The PDK used here is IHP SG13G2 with a modified .lib file: the timing, capacitance and power values were changed, while the .lef, .gds and wire RC files are unchanged. All results below are for the modified .lib, and differ from what the original PDK gives.

`config.mk`:
```
export PLATFORM = ihp-sg13g2
export DESIGN_NAME = imem_arbiter
export DESIGN_NICKNAME = d
export VERILOG_FILES = /design/src/rtl/imem_arbiter.sv
export SDC_FILE = /design/constraint.sdc
export NUM_CORES = 1
export LEC_CHECK = 0
export BUFFER_PORTS_ARGS = -buffer_cell sg13g2_buf_2
export CORE_UTILIZATION = 25
export DETAILED_ROUTE_END_ITERATION = 10
export GPL_TIMING_DRIVEN = 1
export HOLD_SLACK_MARGIN = 0.06
export LIB_FILES = /design/modified/sg13g2_stdcell_typ_1p20V_25C.lib
export PLACE_DENSITY = 0.46
export SYNTH_ARGS = -nofsm -noshare
export SYNTH_HDL_FRONTEND = slang
export SYNTH_SLANG_ARGS = --single-unit
export TNS_END_PERCENT = 100
```
`constraint.sdc`:
```
create_clock -name clk -period 0.9 [get_ports clk]
set_input_delay 0.09 -clock clk [delete_from_list [all_inputs] [get_ports clk]]
set_output_delay 0.09 -clock clk [all_outputs]
set_load 0.02 [all_outputs]
```
`src/rtl/imem_arbiter.sv`:
```
`default_nettype none
// +----------------------------------------------------------------------------+
// | Module      : imem_arbiter                                                 |
// | Description : Two-port arbiter in front of a single-port instruction       |
// |               memory. A fetch port (read-only) and a loader port           |
// |               (read/write) share the memory through a three-state          |
// |               IDLE -> ACCESS -> RESP sequence. Ties are broken round-robin. |
// |               Fetches that return a HALT opcode freeze further fetch       |
// |               grants until a resume pulse.                                 |
// | Ports       : clk, reset          - clock, synchronous active-high reset   |
// |               f_req/f_addr        - fetch request and byte address         |
// |               l_req/l_we/l_addr/  - loader request, type, byte address     |
// |               l_wdata               and write data                         |
// |               resume              - pulse that clears f_halted             |
// |               mem_addr/mem_we/    - instruction memory bus; mem_rdata is   |
// |               mem_wdata/mem_rdata   combinational from mem_addr            |
// |               f_ack/f_err/f_rdata - fetch completion, misalign flag, data  |
// |               l_ack/l_err/l_rdata - loader completion, misalign flag, data |
// |               f_halted, busy      - halt status, state is not IDLE         |
// | Revision    : 1.0 - initial release                                        |
// +----------------------------------------------------------------------------+
module imem_arbiter (
   input  logic        clk,
   input  logic        reset,
   input  logic        f_req,
   input  logic [7:0]  f_addr,
   input  logic        l_req,
   input  logic        l_we,
   input  logic [7:0]  l_addr,
   input  logic [15:0] l_wdata,
   input  logic        resume,
   output logic [7:0]  mem_addr,
   output logic        mem_we,
   output logic [15:0] mem_wdata,
   input  logic [15:0] mem_rdata,
   output logic        f_ack,
   output logic        f_err,
   output logic        l_ack,
   output logic        l_err,
   output logic [15:0] f_rdata,
   output logic [15:0] l_rdata,
   output logic        f_halted,
   output logic        busy
);

   typedef enum logic [1:0] {
      ST_IDLE   = 2'd0,
      ST_ACCESS = 2'd1,
      ST_RESP   = 2'd2
   } state_t;

   // Port identifiers used for the winner and last-grant registers.
   localparam logic       c_PORT_FETCH  = 1'b0;
   localparam logic       c_PORT_LOADER = 1'b1;
   // Instruction bits [15:11] of the HALT opcode.
   localparam logic [4:0] c_HALT_OPCODE = 5'b00001;

   state_t      state_q,      state_d;
   logic        winner_q,     winner_d;
   logic        we_q,         we_d;
   logic        last_grant_q, last_grant_d;
   logic [7:0]  mem_addr_q,   mem_addr_d;
   logic        mem_we_q,     mem_we_d;
   logic [15:0] mem_wdata_q,  mem_wdata_d;
   logic        f_ack_q,      f_ack_d;
   logic        f_err_q,      f_err_d;
   logic        l_ack_q,      l_ack_d;
   logic        l_err_q,      l_err_d;
   logic [15:0] f_rdata_q,    f_rdata_d;
   logic [15:0] l_rdata_q,    l_rdata_d;
   logic        f_halted_q,   f_halted_d;
   logic        busy_q,       busy_d;

   logic        f_elig;
   logic        l_elig;
   logic        pick_loader;
   logic        misaligned;
   logic [15:0] access_data;
   logic        halt_set;

   // A halted fetch port is invisible to the arbiter; the loader always counts.
   assign f_elig = f_req & ~f_halted_q;
   assign l_elig = l_req;

   // On a tie the port that was not served last wins.
   always_comb begin
      pick_loader = 1'b0;
      if (f_elig && l_elig) begin
         pick_loader = (last_grant_q == c_PORT_FETCH);
      end else begin
         pick_loader = l_elig;
      end
   end

   // During ACCESS mem_addr_q/mem_wdata_q hold the latched request, so they
   // double as the latched address and write data.
   assign misaligned = (mem_addr_q[1:0] != 2'b00);

   always_comb begin
      access_data = mem_rdata;
      if (misaligned) begin
         access_data = 16'h0000;
      end else if (we_q) begin
         access_data = mem_wdata_q;
      end
   end

   always_comb begin
      state_d      = state_q;
      winner_d     = winner_q;
      we_d         = we_q;
      last_grant_d = last_grant_q;
      mem_addr_d   = mem_addr_q;
      mem_we_d     = 1'b0;
      mem_wdata_d  = mem_wdata_q;
      f_ack_d      = 1'b0;
      f_err_d      = 1'b0;
      l_ack_d      = 1'b0;
      l_err_d      = 1'b0;
      f_rdata_d    = f_rdata_q;
      l_rdata_d    = l_rdata_q;
      halt_set     = 1'b0;

      case (state_q)
         ST_IDLE: begin
            if (f_elig || l_elig) begin
               state_d = ST_ACCESS;
               if (pick_loader) begin
                  winner_d    = c_PORT_LOADER;
                  we_d        = l_we;
                  mem_addr_d  = l_addr;
                  mem_wdata_d = l_wdata;
                  // Only aligned loader writes ever strobe the memory.
                  mem_we_d    = l_we & (l_addr[1:0] == 2'b00);
               end else begin
                  winner_d    = c_PORT_FETCH;
                  we_d        = 1'b0;
                  mem_addr_d  = f_addr;
               end
            end
         end

         ST_ACCESS: begin
            state_d      = ST_RESP;
            last_grant_d = winner_q;
            if (winner_q == c_PORT_LOADER) begin
               l_rdata_d = access_data;
               l_ack_d   = 1'b1;
               l_err_d   = misaligned;
            end else begin
               f_rdata_d = access_data;
               f_ack_d   = 1'b1;
               f_err_d   = misaligned;
               halt_set  = ~misaligned & (mem_rdata[15:11] == c_HALT_OPCODE);
            end
         end

         ST_RESP: begin
            state_d = ST_IDLE;
         end

         default: begin
            state_d = ST_IDLE;
         end
      endcase
   end

   // Halt detection takes priority over a coincident resume pulse.
   always_comb begin
      f_halted_d = f_halted_q;
      if (halt_set) begin
         f_halted_d = 1'b1;
      end else if (resume) begin
         f_halted_d = 1'b0;
      end
   end

   assign busy_d = (state_d != ST_IDLE);

   always_ff @(posedge clk) begin
      if (reset) begin
         state_q      <= ST_IDLE;
         winner_q     <= c_PORT_FETCH;
         we_q         <= 1'b0;
         last_grant_q <= c_PORT_LOADER;
         mem_addr_q   <= 8'h00;
         mem_we_q     <= 1'b0;
         mem_wdata_q  <= 16'h0000;
         f_ack_q      <= 1'b0;
         f_err_q      <= 1'b0;
         l_ack_q      <= 1'b0;
         l_err_q      <= 1'b0;
         f_rdata_q    <= 16'h0000;
         l_rdata_q    <= 16'h0000;
         f_halted_q   <= 1'b0;
         busy_q       <= 1'b0;
      end else begin
         state_q      <= state_d;
         winner_q     <= winner_d;
         we_q         <= we_d;
         last_grant_q <= last_grant_d;
         mem_addr_q   <= mem_addr_d;
         mem_we_q     <= mem_we_d;
         mem_wdata_q  <= mem_wdata_d;
         f_ack_q      <= f_ack_d;
         f_err_q      <= f_err_d;
         l_ack_q      <= l_ack_d;
         l_err_q      <= l_err_d;
         f_rdata_q    <= f_rdata_d;
         l_rdata_q    <= l_rdata_d;
         f_halted_q   <= f_halted_d;
         busy_q       <= busy_d;
      end
   end

   assign mem_addr  = mem_addr_q;
   assign mem_we    = mem_we_q;
   assign mem_wdata = mem_wdata_q;
   assign f_ack     = f_ack_q;
   assign f_err     = f_err_q;
   assign l_ack     = l_ack_q;
   assign l_err     = l_err_q;
   assign f_rdata   = f_rdata_q;
   assign l_rdata   = l_rdata_q;
   assign f_halted  = f_halted_q;
   assign busy      = busy_q;

endmodule
`default_nettype wire

```
`ihp-sg13g2_excerpts/config.mk`:
```
# Excerpt of ihp-sg13g2/config.mk
# A value set with ?= is a default, which the design's own settings replace.
export DONT_USE_CELLS += \
sg13g2_lgcp_1 \
sg13g2_sighold \
sg13g2_slgcp_1 \
sg13g2_dfrbp_2
export IO_PLACER_V ?= Metal2
export IO_PLACER_H ?= Metal3
export CORE_MARGIN ?= 17.5
export PLACE_DENSITY ?= 0.65
export MIN_ROUTING_LAYER    ?= Metal2
export MAX_ROUTING_LAYER    ?= Metal5
```
`ihp-sg13g2_excerpts/tech.lef`:
```
# Excerpt of ihp-sg13g2/lef/sg13g2_tech.lef
LAYER Metal1
  TYPE ROUTING ;
  DIRECTION HORIZONTAL ;
  PITCH 0.42 ;
  WIDTH 0.16 ;
END Metal1
LAYER Metal2
  TYPE ROUTING ;
  DIRECTION VERTICAL ;
  PITCH 0.48 ;
  WIDTH 0.20 ;
END Metal2
LAYER Metal3
  TYPE ROUTING ;
  DIRECTION HORIZONTAL ;
  PITCH 0.42 ;
  WIDTH 0.20 ;
END Metal3
LAYER Metal4
  TYPE ROUTING ;
  DIRECTION VERTICAL ;
  PITCH 0.48 ;
  WIDTH 0.20 ;
END Metal4
LAYER Metal5
  TYPE ROUTING ;
  DIRECTION HORIZONTAL ;
  PITCH 0.42 ;
  WIDTH 0.20 ;
END Metal5
# Excerpt of ihp-sg13g2/lef/sg13g2_stdcell.lef
SITE CoreSite
  CLASS CORE ;
  SIZE 0.48 BY 3.78 ;
END CoreSite
```
`ihp-sg13g2_excerpts/setRC.tcl`:
```
# Excerpt of ihp-sg13g2/setRC.tcl
# kohm/um and pF/um, for estimates until the routed wires are extracted.
set_layer_rc -layer Metal2 -resistance 2.53519E-03 -capacitance 1.69121E-04
set_layer_rc -layer Metal3 -resistance 1.54329E-03 -capacitance 1.82832E-04
set_layer_rc -layer Metal4 -resistance 6.31424E-04 -capacitance 1.66454E-04
set_layer_rc -layer Metal5 -resistance 6.84051E-04 -capacitance 8.57431E-05
set_wire_rc -signal -resistance 2.07259E-03 -capacitance 1.73072E-04
set_wire_rc -clock -resistance 2.48603E-03 -capacitance 1.44812E-04
```
`ihp-sg13g2_excerpts/modified/cells.lib`:
```
/* modified .lib: these are not the original PDK's values */
/* Excerpt of the modified library that the flow read. Cells: for some kinds of gate, the type with
   the most instances after synthesis (run 1). Some cells of the worst setup path after layout (run
   1) are included. Delay tables are given for some arcs of that path, cut to the rows and columns
   near its slews and loads. The other tables are samples, cut to their first index points.
   Everything else is left out. */
/* /design/modified/sg13g2_stdcell_typ_1p20V_25C.lib (modified) */
library (sg13g2_stdcell_typ_1p20V_25C) {
  delay_model : table_lookup;
  capacitive_load_unit (1,pf);
  leakage_power_unit : "1pW";
  time_unit : "1ns";
  voltage_unit : "1V";
  nom_voltage : 1.2;
  power_lut_template (POWER_7x7ds1) {
    variable_1 : input_transition_time;
    variable_2 : total_output_net_capacitance;
  }
  lu_table_template (TIMING_DELAY_7x7ds1) {
    variable_1 : input_net_transition;
    variable_2 : total_output_net_capacitance;
  }
  power_lut_template (passive_POWER_7x1ds1) {
    variable_1 : input_transition_time;
  }
  cell (sg13g2_a21oi_1) {
    area : 9.072;
    cell_leakage_power : 103.029;
    pin (Y) {
      direction : "output";
      function : "!((A1*A2)+B1)";
      max_capacitance : 0.3;
      timing () {
        related_pin : "A1";
        timing_sense : negative_unate;
        timing_type : combinational;
        cell_rise (TIMING_DELAY_7x7ds1) {
          index_1 ("0.0186, 0.0966, 0.174");
          index_2 ("0.001, 0.0234, 0.039");
          values ( \
            "0.041281, 0.157259, 0.236488", \
            "0.0639301, 0.185823, 0.265425", \
            "0.0763282, 0.209838, 0.290453" \
          );
        }
      }
      internal_power () {
        related_pin : "B1";
        rise_power (POWER_7x7ds1) {
          index_1 ("0.0186, 0.0966");
          index_2 ("0.001, 0.0234, 0.039");
          values ( \
            "0.00114649, 0.00137523, 0.00135413", \
            "0.0011161, 0.00124801, 0.00127256" \
          );
        }
      }
    }
    pin (A1) {
      direction : "input";
      capacitance : 0.00355643;
    }
    pin (A2) {
      direction : "input";
      capacitance : 0.0035984;
    }
    pin (B1) {
      direction : "input";
      capacitance : 0.00339638;
    }
  }
  cell (sg13g2_and3_1) {
    area : 12.7008;
    cell_leakage_power : 177.461;
    pin (X) {
      direction : "output";
      function : "(A*B*C)";
      max_capacitance : 0.3;
      timing () {
        related_pin : "A";
        timing_sense : positive_unate;
        timing_type : combinational;
        cell_rise (TIMING_DELAY_7x7ds1) {
          index_1 ("0.0186, 0.0966, 0.174");
          index_2 ("0.001, 0.0234");
          values ( \
            "0.0943954, 0.173783", \
            "0.127785, 0.207709", \
            "0.152091, 0.233627" \
          );
        }
      }
    }
    pin (A) {
      direction : "input";
      capacitance : 0.00299215;
    }
    pin (B) {
      direction : "input";
      capacitance : 0.002967;
    }
    pin (C) {
      direction : "input";
      capacitance : 0.00297653;
    }
  }
  cell (sg13g2_buf_2) {
    area : 9.072;
    pin (X) {
      direction : "output";
      function : "A";
      max_capacitance : 0.6;
      timing () {
        related_pin : "A";
        timing_sense : positive_unate;
        timing_type : combinational;
        cell_fall (TIMING_DELAY_7x7ds1) {
          index_1 ("0.0186, 0.0966");
          index_2 ("0.001, 0.0468, 0.078, 0.1296");
          values ( \
            "0.0543325, 0.109086, 0.140358, 0.191515", \
            "0.0866225, 0.142533, 0.173881, 0.225006" \
          );
        }
      }
    }
    pin (A) {
      direction : "input";
      capacitance : 0.00230495;
    }
  }
  cell (sg13g2_buf_4) {
    area : 14.5152;
    cell_leakage_power : 438.56;
    pin (X) {
      direction : "output";
      function : "A";
      max_capacitance : 1.2;
    }
    pin (A) {
      direction : "input";
      capacitance : 0.00325789;
    }
  }
  cell (sg13g2_dfrbpq_1) {
    area : 48.9888;
    cell_leakage_power : 643.25;
    pin (Q) {
      direction : "output";
      function : "IQ";
      max_capacitance : 0.3;
      timing () {
        related_pin : "CLK";
        timing_sense : non_unate;
        timing_type : rising_edge;
        cell_rise (TIMING_DELAY_7x7ds1) {
          index_1 ("0.0186, 0.0966, 0.174");
          index_2 ("0.001, 0.0234, 0.039");
          values ( \
            "0.123486, 0.175029, 0.209249", \
            "0.153168, 0.205165, 0.239476", \
            "0.173446, 0.225348, 0.25965" \
          );
        }
      }
    }
    pin (CLK) {
      direction : "input";
      capacitance : 0.00290816;
      internal_power () {
        rise_power (passive_POWER_7x1ds1) {
          index_1 ("0.0186, 0.0966, 0.174");
          values ( \
            "0.00784323, 0.00756895, 0.0075877" \
          );
        }
      }
    }
    pin (D) {
      direction : "input";
      capacitance : 0.0014906;
    }
    pin (RESET_B) {
      direction : "input";
      capacitance : 0.00534099;
    }
    ff (IQ,IQN) {
      clear : "RESET_B'";
      clocked_on : "CLK";
      next_state : "D";
    }
  }
  cell (sg13g2_dlygate4sd3_1) {
    area : 16.3296;
    pin (X) {
      direction : "output";
      function : "A";
      max_capacitance : 0.3;
      timing () {
        related_pin : "A";
        timing_sense : positive_unate;
        timing_type : combinational;
        cell_fall (TIMING_DELAY_7x7ds1) {
          index_1 ("0.0186, 0.0966");
          index_2 ("0.001, 0.0234");
          values ( \
            "0.319448, 0.388976", \
            "0.357847, 0.427354" \
          );
        }
      }
    }
    pin (A) {
      direction : "input";
      capacitance : 0.00132154;
    }
  }
  cell (sg13g2_inv_1) {
    area : 5.4432;
    cell_leakage_power : 57.9629;
    pin (Y) {
      direction : "output";
      function : "!(A)";
      max_capacitance : 0.3;
      timing () {
        related_pin : "A";
        timing_sense : negative_unate;
        timing_type : combinational;
        cell_rise (TIMING_DELAY_7x7ds1) {
          index_1 ("0.0186, 0.0966");
          index_2 ("0.001, 0.0234");
          values ( \
            "0.0152179, 0.0628237", \
            "0.0294767, 0.0942605" \
          );
        }
      }
    }
    pin (A) {
      direction : "input";
      capacitance : 0.00275275;
    }
  }
  cell (sg13g2_mux2_1) {
    area : 18.144;
    cell_leakage_power : 234.022;
    pin (X) {
      direction : "output";
      function : "(!S*A0)+(S*A1)";
      max_capacitance : 0.3;
      timing () {
        related_pin : "A0";
        timing_sense : positive_unate;
        timing_type : combinational;
        cell_rise (TIMING_DELAY_7x7ds1) {
          index_1 ("0.0186, 0.0966");
          index_2 ("0.001, 0.0234, 0.039");
          values ( \
            "0.06221, 0.117818, 0.152772", \
            "0.0901744, 0.146045, 0.181074" \
          );
        }
      }
    }
    pin (A0) {
      direction : "input";
      capacitance : 0.00342008;
    }
    pin (A1) {
      direction : "input";
      capacitance : 0.00354807;
    }
    pin (S) {
      direction : "input";
      capacitance : 0.00621188;
    }
  }
  cell (sg13g2_nand2_1) {
    area : 7.2576;
    cell_leakage_power : 94.2449;
    pin (Y) {
      direction : "output";
      function : "!(A*B)";
      max_capacitance : 0.3;
      internal_power () {
        related_pin : "B";
        rise_power (POWER_7x7ds1) {
          index_1 ("0.0186, 0.0966, 0.174");
          index_2 ("0.001, 0.0234, 0.039");
          values ( \
            "0.00111253, 0.00119667, 0.0011826", \
            "0.00102552, 0.00111903, 0.001122", \
            "0.00109187, 0.00108386, 0.00110503" \
          );
        }
      }
    }
    pin (A) {
      direction : "input";
      capacitance : 0.00251076;
    }
    pin (B) {
      direction : "input";
      capacitance : 0.00259096;
    }
  }
  cell (sg13g2_nand3b_1) {
    area : 12.7008;
    pin (Y) {
      direction : "output";
      function : "!(!A_N*B*C)";
      max_capacitance : 0.3;
      timing () {
        related_pin : "A_N";
        timing_sense : positive_unate;
        timing_type : combinational;
        cell_fall (TIMING_DELAY_7x7ds1) {
          index_1 ("0.0186, 0.0966");
          index_2 ("0.001, 0.0234, 0.039");
          values ( \
            "0.0647259, 0.181948, 0.261271", \
            "0.0915526, 0.208791, 0.288341" \
          );
        }
      }
    }
    pin (A_N) {
      direction : "input";
      capacitance : 0.00193363;
    }
    pin (B) {
      direction : "input";
      capacitance : 0.00258659;
    }
    pin (C) {
      direction : "input";
      capacitance : 0.00260116;
    }
  }
  cell (sg13g2_nor2_1) {
    area : 7.2576;
    cell_leakage_power : 69.6557;
    pin (Y) {
      direction : "output";
      function : "!(A+B)";
      max_capacitance : 0.3;
      timing () {
        related_pin : "A";
        timing_sense : negative_unate;
        timing_type : combinational;
        cell_rise (TIMING_DELAY_7x7ds1) {
          index_1 ("0.0186, 0.0966");
          index_2 ("0.001, 0.0234, 0.039");
          values ( \
            "0.0436258, 0.179834, 0.273204", \
            "0.068235, 0.212202, 0.305886" \
          );
        }
      }
    }
    pin (A) {
      direction : "input";
      capacitance : 0.00291905;
    }
    pin (B) {
      direction : "input";
      capacitance : 0.0028023;
    }
  }
  cell (sg13g2_o21ai_1) {
    area : 9.072;
    cell_leakage_power : 103.845;
    pin (Y) {
      direction : "output";
      function : "!((A1+A2)*B1)";
      max_capacitance : 0.3;
      timing () {
        related_pin : "A1";
        timing_sense : negative_unate;
        timing_type : combinational;
        cell_rise (TIMING_DELAY_7x7ds1) {
          index_1 ("0.0186, 0.0966, 0.174");
          index_2 ("0.001, 0.0234");
          values ( \
            "0.0641678, 0.214682", \
            "0.0915344, 0.245791", \
            "0.109329, 0.272414" \
          );
        }
      }
    }
    pin (A1) {
      direction : "input";
      capacitance : 0.00323669;
    }
    pin (A2) {
      direction : "input";
      capacitance : 0.00320698;
    }
    pin (B1) {
      direction : "input";
      capacitance : 0.00308124;
    }
  }
  cell (sg13g2_or2_1) {
    area : 9.072;
    cell_leakage_power : 90.767;
    pin (X) {
      direction : "output";
      function : "(A+B)";
      max_capacitance : 0.3;
      timing () {
        related_pin : "A";
        timing_sense : positive_unate;
        timing_type : combinational;
        cell_rise (TIMING_DELAY_7x7ds1) {
          index_1 ("0.0186, 0.0966");
          index_2 ("0.001, 0.0234, 0.039");
          values ( \
            "0.0383294, 0.0831919, 0.112726", \
            "0.0636007, 0.108819, 0.13839" \
          );
        }
      }
    }
    pin (A) {
      direction : "input";
      capacitance : 0.0029625;
    }
    pin (B) {
      direction : "input";
      capacitance : 0.00275654;
    }
  }
  cell (sg13g2_tiehi) {
    area : 7.2576;
    cell_leakage_power : 49.9368;
    pin (L_HI) {
      direction : "output";
      function : "1";
    }
  }
}
```
(results with the modified .lib)
**Use of the excerpt's cells after synthesis (run 1)**

Instances and area:

| library cell | number | area (µm²) |
|---|---|---|
| nand2_1 | 72 | 522.5 |
| dfrbpq_1 | 68 | 3331.2 |
| a21oi_1 | 34 | 308.4 |
| o21ai_1 | 18 | 163.3 |
| inv_1 | 18 | 98.0 |
| mux2_1 | 16 | 290.3 |
| or2_1 | 15 | 136.1 |
| nor2_1 | 13 | 94.3 |
| buf_4 | 8 | 116.1 |
| buf_2 | 5 | 45.4 |
| nand3b_1 | 2 | 25.4 |
| and3_1 | 1 | 12.7 |
| tiehi | 1 | 7.3 |
| types not in the excerpt (14) | 66 | 872.7 |
| total | 337 | 6023.8 |

**Cell delays on the worst setup path of the routed design (run 1)**

Extracted parasitics: loads include the wires, and delays are computed at the effective capacitance, not at the whole load.

- Kind: input-to-reg
- Arrival at the input port: 0.0900 ns

Arcs:

| library cell | arc | edges | wire delay to the input (ns) | slew at the input (ns) | output load (pF) | cell delay (ns) | output arrival (ns) |
|---|---|---|---|---|---|---|---|
| dlygate4sd3_1 | A -> X | fall -> fall | 0.0001 | 0.0001 | 0.0072 | 0.3294 | 0.4195 |
| buf_2 | A -> X | fall -> fall | 0.0001 | 0.0431 | 0.0483 | 0.1204 | 0.5400 |
| nand3b_1 | A_N -> Y | fall -> fall | 0.0012 | 0.0737 | 0.0057 | 0.1084 | 0.6495 |
| buf_2 | A -> X | fall -> fall | 0.0000 | 0.0676 | 0.0197 | 0.0971 | 0.7467 |
| buf_2 | A -> X | fall -> fall | 0.0003 | 0.0382 | 0.0382 | 0.1066 | 0.8536 |
| o21ai_1 | A1 -> Y | fall -> rise | 0.0004 | 0.0630 | 0.0035 | 0.0967 | 0.9507 |

- Arrival time: 0.9507 ns
- Required time: 1.0348 ns
- Setup slack: 0.0841 ns

(results with the modified .lib)
==> impl_metrics.tcl, run 1 <==
set metrics [dict create \
    numCtsBuffers 17 \
    ant_nets 0 \
    slowest_stage "dlygate4sd3_1" \
    setup_viol 0 \
    grt_pass1_vias 3152 \
    clk_pin_slew_ps 20 \
    crit_type "primary input to register" \
    clock_latency_ps 240 \
    cts_buffer_depth 2 \
    drive_above_1_share_pct 32.0 \
    synth_area_leaders "dfrbpq_1 55%, nand2_1 8.7%, a21oi_1 5.1%, mux2_1 4.8%, buf_8 2.7%" \
    fin_crit_sh_pct 90.7 \
    metal4WireLength_um 80 \
    dr.pass1.iters 4 \
    end_kind "register" \
    yosysTopAreaCell "dfrbpq_1" \
    cts_max_level 4 \
    antenna_found_initial 0 \
    post_drt_wl_per_cell_um 24.2 \
    maxSlewHeadroom_pct 91.3 \
    yosysTopAreaCellShare_pct 55.3 \
    ys_ff_latch 68 \
    wl_metal2_um 7810 \
    die_w_um 190 \
    nets 637 \
    max_freq_mhz 1230 \
    hold_violations 0 \
    grt_overflow 0 \
    syn_area_um2 6020 \
    ys_seq_area_share_pct 55.3 \
    clkSinkCount 68 \
    grt_max_degree 17 \
    n_fill_cell 1535 \
    fin_crit_ps 816 \
    dp.final_hpwl_um 11600 \
    drtIter0Drc 103 \
    violations "max-fanout violations" \
    syn_inst 337 \
    slew_viol_final 0 \
    final_core_util_pct 38.2 \
    drv_fanout 1 \
    cpMostUsedCell "buf_2" \
    postPlaceCellArea_um2 7520 \
    leakage_nw 865 \
    core.rowCount 40 \
    crit_arrival_ps 950 \
    io_pins 117 \
    ir_worst_vdd_uv 15800 \
    worstPathRequired_ps 1030 \
    routed_wirelength_um 14300 \
    worst_pin_slew_ps 219 \
    grt_pass1_wl_um 21800 \
    area_growth_pct 48.2 \
    hold_class "primary input to register" \
    finalClockSkew_ps 5.69 \
    rsz0062_at_grt "false" \
    critPathMaxStageDelay_ps 330 \
    cp-start-kind "primary input" \
    io_buffers 116 \
    fp.dieH_um 190 \
    power_density_nw_per_um2 751 \
    core_um2 23400 \
    p_total_mw 6.71 \
    place.gp.congestion 0.511 \
    vias 2869 \
    nWellTaps 0 \
    cts_tree "built" \
    diodes 0 \
    dr_wl_metal3_um 6450 \
    synth_area_per_cell_um2 17.9 \
    die_area_um2 36200 \
    yosys.cell_types.count 27 \
    drc_errors 0 \
    crit_chain "dlygate4sd3_1, buf_2, nand3b_1, buf_2, buf_2, o21ai_1" \
    worst-path-max-fanout 8 \
    ys_warn_count 1 \
    tns_ps 0 \
    grt_usage_pct 5.53 \
    status "complete, but fails checks" \
    clockRootBuffer "buf_8" \
    initial_core_util_pct 25.8 \
    maxCapViolCount 0 \
    stdcell_area_um2 8930 \
    drt-vias-per-instance 4.84 \
]
## worst max-delay path: cells and delay by family
family	cells	cell delay, ps
AO/OA/AOI/OAI	1	100
AND/OR/NAND/NOR	1	110
buffers and inverters	4	660
## per-stage QoR
| stage | setup slack [ps] | hold slack [ps] | instances |
|---|---|---|---|
| floorplan | 109 | 142 | 404 |
| global placement | 45.3 | 218 | 534 |
| detailed placement | 37.7 | 221 | 534 |
| CTS | 31.8 | 71.5 | 591 |
| global route | 13.9 | 64.5 | 593 |
| finish | 84.1 | 71.2 | 593 |
## cells by family after synthesis
| family | Yosys count | synth area share [%] |
|---|---|---|
| compound gates | 71 | 12.4 |
| buf+inv | 44 | 8.40 |
| flops | 68 | 55.3 |
| mux | 16 | 4.82 |
| other cells | 1 | 0.120 |
| simple gates | 137 | 18.9 |
## cell type report
type,instances,area (µm²),area share (%)
clock buffers,29,924,10.3
repair buffers,186,1900,21.3
inverters,18,98.0,1.10
flip-flops and latches,68,3330,37.3
tie cells,68,494,5.53
multi-input cells,224,2180,24.4
## Yosys cell counts
library cell and instances:
a21oi_1 34, a21oi_2 11, a221oi_1 8, and3_1 1, buf_1 5, buf_16 1, buf_2 5, buf_4 8
buf_8 7, dfrbpq_1 68, inv_1 18, mux2_1 16, nand2_1 72, nand2_2 9, nand2b_1 5, nand3_1 9
nand3b_1 2, nand4_1 2, nor2_1 13, nor2_2 3, nor2b_1 2, nor2b_2 1, nor3_1 2, nor4_2 1
o21ai_1 18, or2_1 15, tiehi 1
## metal layers
| metal | track usage [%] | vias up | part of all wire [%] |
|---|---|---|---|
| Metal5 | 0 | - | 0 |
| Metal4 | 0 | 0 | 0.56 |
| Metal3 | 8.91 | 19 | 45 |
| Metal2 | 13.7 | 1243 | 54 |
| Metal1 | - | 1607 | - |
## power by group
group,internal (mW),switching (mW)
clock,1.78,1.10
sequential,3.04,0.0558
combinational,0.249,0.483
total,5.07,1.64
## layout by cell type (no fill, tap or decap), drive strengths merged
cell type,count
nand2b,5
dfrbpq,68
or2,15
nor3,2
nor4,1
a21oi,45
nor2,16
dlygate4sd3,28
and3,1
tiehi,68
a221oi,8
mux2,16
inv,18
o21ai,18
nand4,2
nand3,9
buf,187
nand3b,2
nor2b,3
nand2,81
## final timing paths
| check | start | slack [ps] | cells after the start | end |
|---|---|---|---|---|
| worst min-delay path | mem_rdata[15] | 70 | 4 | f_halted |
| worst min register to register | l_rdata[13] | 220 | 2 | l_rdata[13] |
| worst max-delay path | reset | 80 | 6 | l_rdata[8] |
| worst max register to register | state_q[0] | 90 | 5 | l_rdata[8] |
## repair_timing
item	CTS	global route
endpoints found under the setup margin	0	26
gates resized for setup	0	9
endpoints found under the hold margin	28	0
setup buffers	0	2
hold buffers	28	0
## flip-flops by register name (all words and copies together) (netlist names), 2 cells and up
name and flops:
f_rdata 16, l_rdata 16, state_q 2, mem_wdata 16
mem_addr 8
Power figures use the tool's default switching activity.
==> inputs of run 2 (changes only) <==
--- a/config.mk
+++ b/config.mk
@@ -6,12 +6,14 @@
 export NUM_CORES = 1
 export LEC_CHECK = 0
 export BUFFER_PORTS_ARGS = -buffer_cell sg13g2_buf_2
+export CORE_MARGIN = 20
 export CORE_UTILIZATION = 25
 export DETAILED_ROUTE_END_ITERATION = 10
 export GPL_TIMING_DRIVEN = 1
 export HOLD_SLACK_MARGIN = 0.06
 export LIB_FILES = /design/modified/sg13g2_stdcell_typ_1p20V_25C.lib
 export PLACE_DENSITY = 0.46
+export RECOVER_POWER = 25
 export SYNTH_ARGS = -nofsm -noshare
 export SYNTH_HDL_FRONTEND = slang
 export SYNTH_SLANG_ARGS = --single-unit
(results with the modified .lib)
==> run 2 against run 1 <==
The run still ends with max-fanout violations unresolved. Utilization shrank 0.37 points. Critical path depth grew 1. Global-route usage shrank 0.14 points. Fmax shrank 0.65%. First-iteration DRC count grew 28%.
==> impl_metrics.tcl, run 2 (same netlist as run 1, synthesis figures left out) <==
set metrics [dict create \
    p_total_mw 6.68 \
    min_path_cells 3 \
    hold_class "primary input to register" \
    hold_end "we_q" \
    rr_worst_depth 7 \
    finalClockSkew_ps 8.00 \
    die_area_um2 38100 \
    fp.dieH_um 195 \
    ant_nets 0 \
    hold_violations 0 \
    clockRootBuffer "buf_8" \
    r2r-start "f_halted" \
    dpl.cell_count 533 \
    core_um2 23400 \
    drive_above_1_share_pct 27.3 \
    cts_buffer_depth 2 \
    dp.final_hpwl_um 12100 \
    tns_ps 0 \
    crit_type "register to register" \
    drv_fanout 1 \
    drtIter0Drc 132 \
    numCtsBuffers 17 \
    area_growth_pct 47.3 \
    cts_tree "built" \
    metal4WireLength_um 112 \
    antenna_found_initial 0 \
    setup_viol 0 \
    max_freq_mhz 1220 \
    grt_pass1_wl_um 22300 \
    core.rowCount 40 \
    reg2reg_setup_slack_ps 80 \
    worstHoldStart "l_req" \
    initial_core_util_pct 25.7 \
    io_buffers 116 \
    layoutNonFillerInstCount 589 \
    post_drt_wl_per_cell_um 25.2 \
    final_core_util_pct 37.8 \
    drc_errors 0 \
    final_cell_mix "93 x buf_2, 72 x nand2_1, 68 x dfrbpq_1, 68 x tiehi, 51 x buf_1" \
    leakage_nw 870 \
    dr.pass1.iters 4 \
    ir_worst_vdd_uv 7360 \
    crit_arrival_ps 960 \
    fin_crit_sh_pct 91.2 \
    grt_overflow 0 \
    r2r-end "mem_wdata[13]" \
    routed_wirelength_um 14800 \
    grt_max_degree 17 \
    worst_pin_slew_ps 257 \
    nWellTaps 0 \
    nets 633 \
    postPlaceCellArea_um2 7530 \
    grt_pass1_vias 3061 \
    io_pins 117 \
    end_kind "register" \
    worstPathRequired_ps 1040 \
    vias 2882 \
    worst-path-max-fanout 8 \
    cp-start-kind "register" \
    rsz0062_at_grt "false" \
    power_density_nw_per_um2 753 \
    stdcell_area_um2 8870 \
    maxCapViolCount 0 \
    n_fill_cell 1539 \
    dr_wl_metal3_um 6450 \
    violations "max-fanout violations" \
    wl_metal2_um 8280 \
    mostFrequentLayoutCell "buf_2" \
    multiInputGateArea_um2 2180 \
    diodes 0 \
    cts_max_level 4 \
    clock_latency_ps 240 \
    place.gp.congestion 0.543 \
    status "complete, but fails checks" \
    drt-vias-per-instance 4.89 \
    clkSinkCount 68 \
    die_w_um 195 \
    grt_usage_pct 5.39 \
    regArea_um2 3330 \
    maxSlewHeadroom_pct 89.8 \
    clk_pin_slew_ps 20 \
    slew_viol_final 0 \
    fin_crit_ps 821 \
]
==> run 2: cell count changes in the layout (fill, tap and decap cells not counted), sizes merged <==
cell         previous run  this run
dlygate4sd3            28        26
buf                   187       185
==> run 2: final cells by class <==
cell class,count,area share [%]
clock buffers,29,10.4
multi-input cells,224,24.6
inverters,18,1.10
repair buffers,182,20.7
tie cells,68,5.56
flip-flops and latches,68,37.6
==> run 2: repair_timing <==
item / CTS / global route
hold endpoints to repair: 28 / 0
hold buffers: 26 / 0
resized for setup: 0 / 13
setup buffers: 0 / 1
setup endpoints to repair: 0 / 21
==> run 2: power breakdown <==
group | internal (mW) | switching (mW)
sequential | 3.04 | 0.0560
combinational | 0.247 | 0.488
clock | 1.78 | 1.07
==> run 2: critical path: stages, from the launching register on <==
cell and delay (ps):
dfrbpq_1 150, nand3b_1 130, buf_1 80, nand3_1 30, buf_4 90, buf_4 100, nand2_1 70, a21oi_2 70
==> run 2: worst max-delay path by stage <==
stage,from,to,slack [ps],cells after the start
after floorplan,f_halted,mem_wdata[10],110,7
after global placement,f_req,mem_addr[5],60,6
after detailed placement,f_req,mem_addr[5],40,6
after CTS,f_halted,mem_addr[5],30,6
after global routing,f_halted,mem_addr[4],5,6
final,f_halted,mem_wdata[13],80,7
==> run 2: layer usage <==
metal,vias to the layer above,global-route usage [%],share of wire [%]
Metal1,1594,-,-
Metal2,1261,13.8,56
Metal3,27,8.33,43
Metal4,0,0,0.75
Metal5,-,0,0
==> run 2: through the flow <==
step	setup WS (ps)	hold WS, ps
2_1_floorplan	109	142
3_3_place_gp	61.0	218
3_5_place_dp	35.5	222
4_1_cts	25.0	60.5
5_1_grt	4.96	66.5
6_report	78.8	64.0
==> inputs of run 3 (changes only) <==
--- a/config.mk
+++ b/config.mk
@@ -6,7 +6,6 @@
 export NUM_CORES = 1
 export LEC_CHECK = 0
 export BUFFER_PORTS_ARGS = -buffer_cell sg13g2_buf_2
-export CORE_MARGIN = 20
 export CORE_UTILIZATION = 25
 export DETAILED_ROUTE_END_ITERATION = 10
 export GPL_TIMING_DRIVEN = 1
(results with the modified .lib)
==> run 3 against run 2 <==
The flow still finishes with violations (max-fanout violations). Die area is 5.1% lower. Sequential share of layout area hardly changed. Global-route usage is 0.14 points higher. Clock skew decreased by 2.2 ps. Critical path depth decreased by 2. Register-to-register slack about the same. Non-clock buffer count rose by 4. First-iteration DRC count is 14% lower. Cell area did not move. Via count decreased by 0.10%. Worst hold slack better by 7.6 ps. Critical endpoint is now l_rdata[8]. Largest power group unchanged.
==> impl_metrics.tcl, run 3 (same netlist as run 1, synthesis figures left out) <==
set metrics [dict create \
    dr.pass1.iters 4 \
    power_density_nw_per_um2 755 \
    hold_class "primary input to register" \
    drive_above_1_share_pct 26.6 \
    fin_crit_ps 812 \
    grt_usage_pct 5.53 \
    slew_viol_final 0 \
    finalClockSkew_ps 5.78 \
    initial_core_util_pct 25.8 \
    die_area_um2 36200 \
    setup_ws_ps 88.3 \
    grt_max_degree 17 \
    cts_tree "built" \
    io_buffers 116 \
    ant_nets 0 \
    worst_pin_slew_ps 219 \
    rsz0062_at_grt "false" \
    grt_pass1_wl_um 21800 \
    drt-vias-per-instance 4.85 \
    fin_crit_sh_pct 90.2 \
    clkSinkCount 68 \
    crit_arrival_ps 950 \
    n_fill_cell 1538 \
    ir_worst_vdd_uv 15800 \
    place.gp.congestion 0.511 \
    dpl.cell_count 534 \
    final_cell_mix "97 x buf_2, 72 x nand2_1, 68 x tiehi" \
    worstPathRequired_ps 1040 \
    routed_wirelength_um 14300 \
    p_total_mw 6.70 \
    mostFrequentLayoutCell "buf_2" \
    tns_ps 0 \
    postPlaceCellArea_um2 7520 \
    pre_cts_ws_ps 37.7 \
    setup_viol 0 \
    worst-path-max-fanout 8 \
    clock_latency_ps 240 \
    drc_errors 0 \
    end_kind "register" \
    vias 2879 \
    clockRootBuffer "buf_8" \
    stdcell_area_um2 8870 \
    hold_violations 0 \
    grt_overflow 0 \
    cp-start-kind "register" \
    max_freq_mhz 1230 \
    dp.final_hpwl_um 11600 \
    antenna_found_initial 0 \
    maxCapViolCount 0 \
    cts_buffer_depth 2 \
    status "complete, but fails checks" \
    diodes 0 \
    post_drt_wl_per_cell_um 24.1 \
    crit_type "register to register" \
    layoutNonFillerInstCount 593 \
    io_pins 117 \
    nWellTaps 0 \
    maxSlewHeadroom_pct 91.3 \
    die_w_um 190 \
    clk_pin_slew_ps 20 \
    violations "max-fanout violations" \
    grt_pass1_vias 3152 \
    drv_fanout 1 \
    nets 637 \
    drtIter0Drc 113 \
    numCtsBuffers 17 \
    leakage_nw 865 \
    area_growth_pct 47.3 \
    core_um2 23400 \
    cts_max_level 4 \
    core.rowCount 40 \
    fp.dieH_um 190 \
]
[run 3: cell count changes in the layout (fill, tap and decap cells not counted)]
| cell | delta |
|---|---|
| a21oi_1 | +1 |
| a21oi_2 | -1 |
| buf_2 | +4 |
| dfrbpq_2 | +1 |
| dfrbpq_1 | -1 |
| dlygate4sd3_1 | +2 |
| buf_1 | +5 |
| buf_4 | -7 |
[run 3: path summary, 6_finish.rpt]
kind | startpoint | end | slack, ps | depth (start not counted)
max | state_q[0] | l_rdata[8] | 90 | 5
min | mem_rdata[15] | f_halted | 70 | 4
min reg2reg | l_rdata[13] | l_rdata[13] | 220 | 2
max reg2reg | state_q[0] | l_rdata[8] | 90 | 5
[run 3: per-layer routing]
| metal | track usage [%] | wire length [µm] |
|---|---|---|
| Metal5 | 0 | 0 |
| Metal4 | 0 | 141 |
| Metal2 | 13.7 | 7740 |
| Metal3 | 8.91 | 6410 |
[run 3: power by group]
part           switching [mW]  internal (mW)
Combinational           0.482          0.242
Clock                    1.10           1.78
Sequential             0.0552           3.04
Total                    1.63           5.06
[run 3: critical path, stage by stage (launching register included)]
cell,delay (ps)
dfrbpq_1,150
nor2b_2,160
nand3b_1,100
buf_2,100
buf_2,110
o21ai_1,100
[run 3: area by class of cell]
type	instances	area (µm²)	area share, %
clock buffer	29	924	10.4
sequential	68	3330	37.6
multi-input combinational	224	2180	24.6
tie	68	494	5.56
inverter	18	98.0	1.10
timing repair buffer	186	1840	20.8
[run 3: per-stage QoR]
step                      hold WS, ps  util, %
after floorplan                   142        -
after global placement            218     32.2
after detailed placement          221     32.2
after CTS                        71.5     38.1
after global routing             64.5     38.0
final                            71.6     38.0
[run 3: timing repair]
action | in CTS | in global routing
setup buffers | 0 | 2
gates resized for setup | 0 | 9
hold buffers | 28 | 0
hold endpoints to repair | 28 | 0
endpoints found under the setup margin | 0 | 26
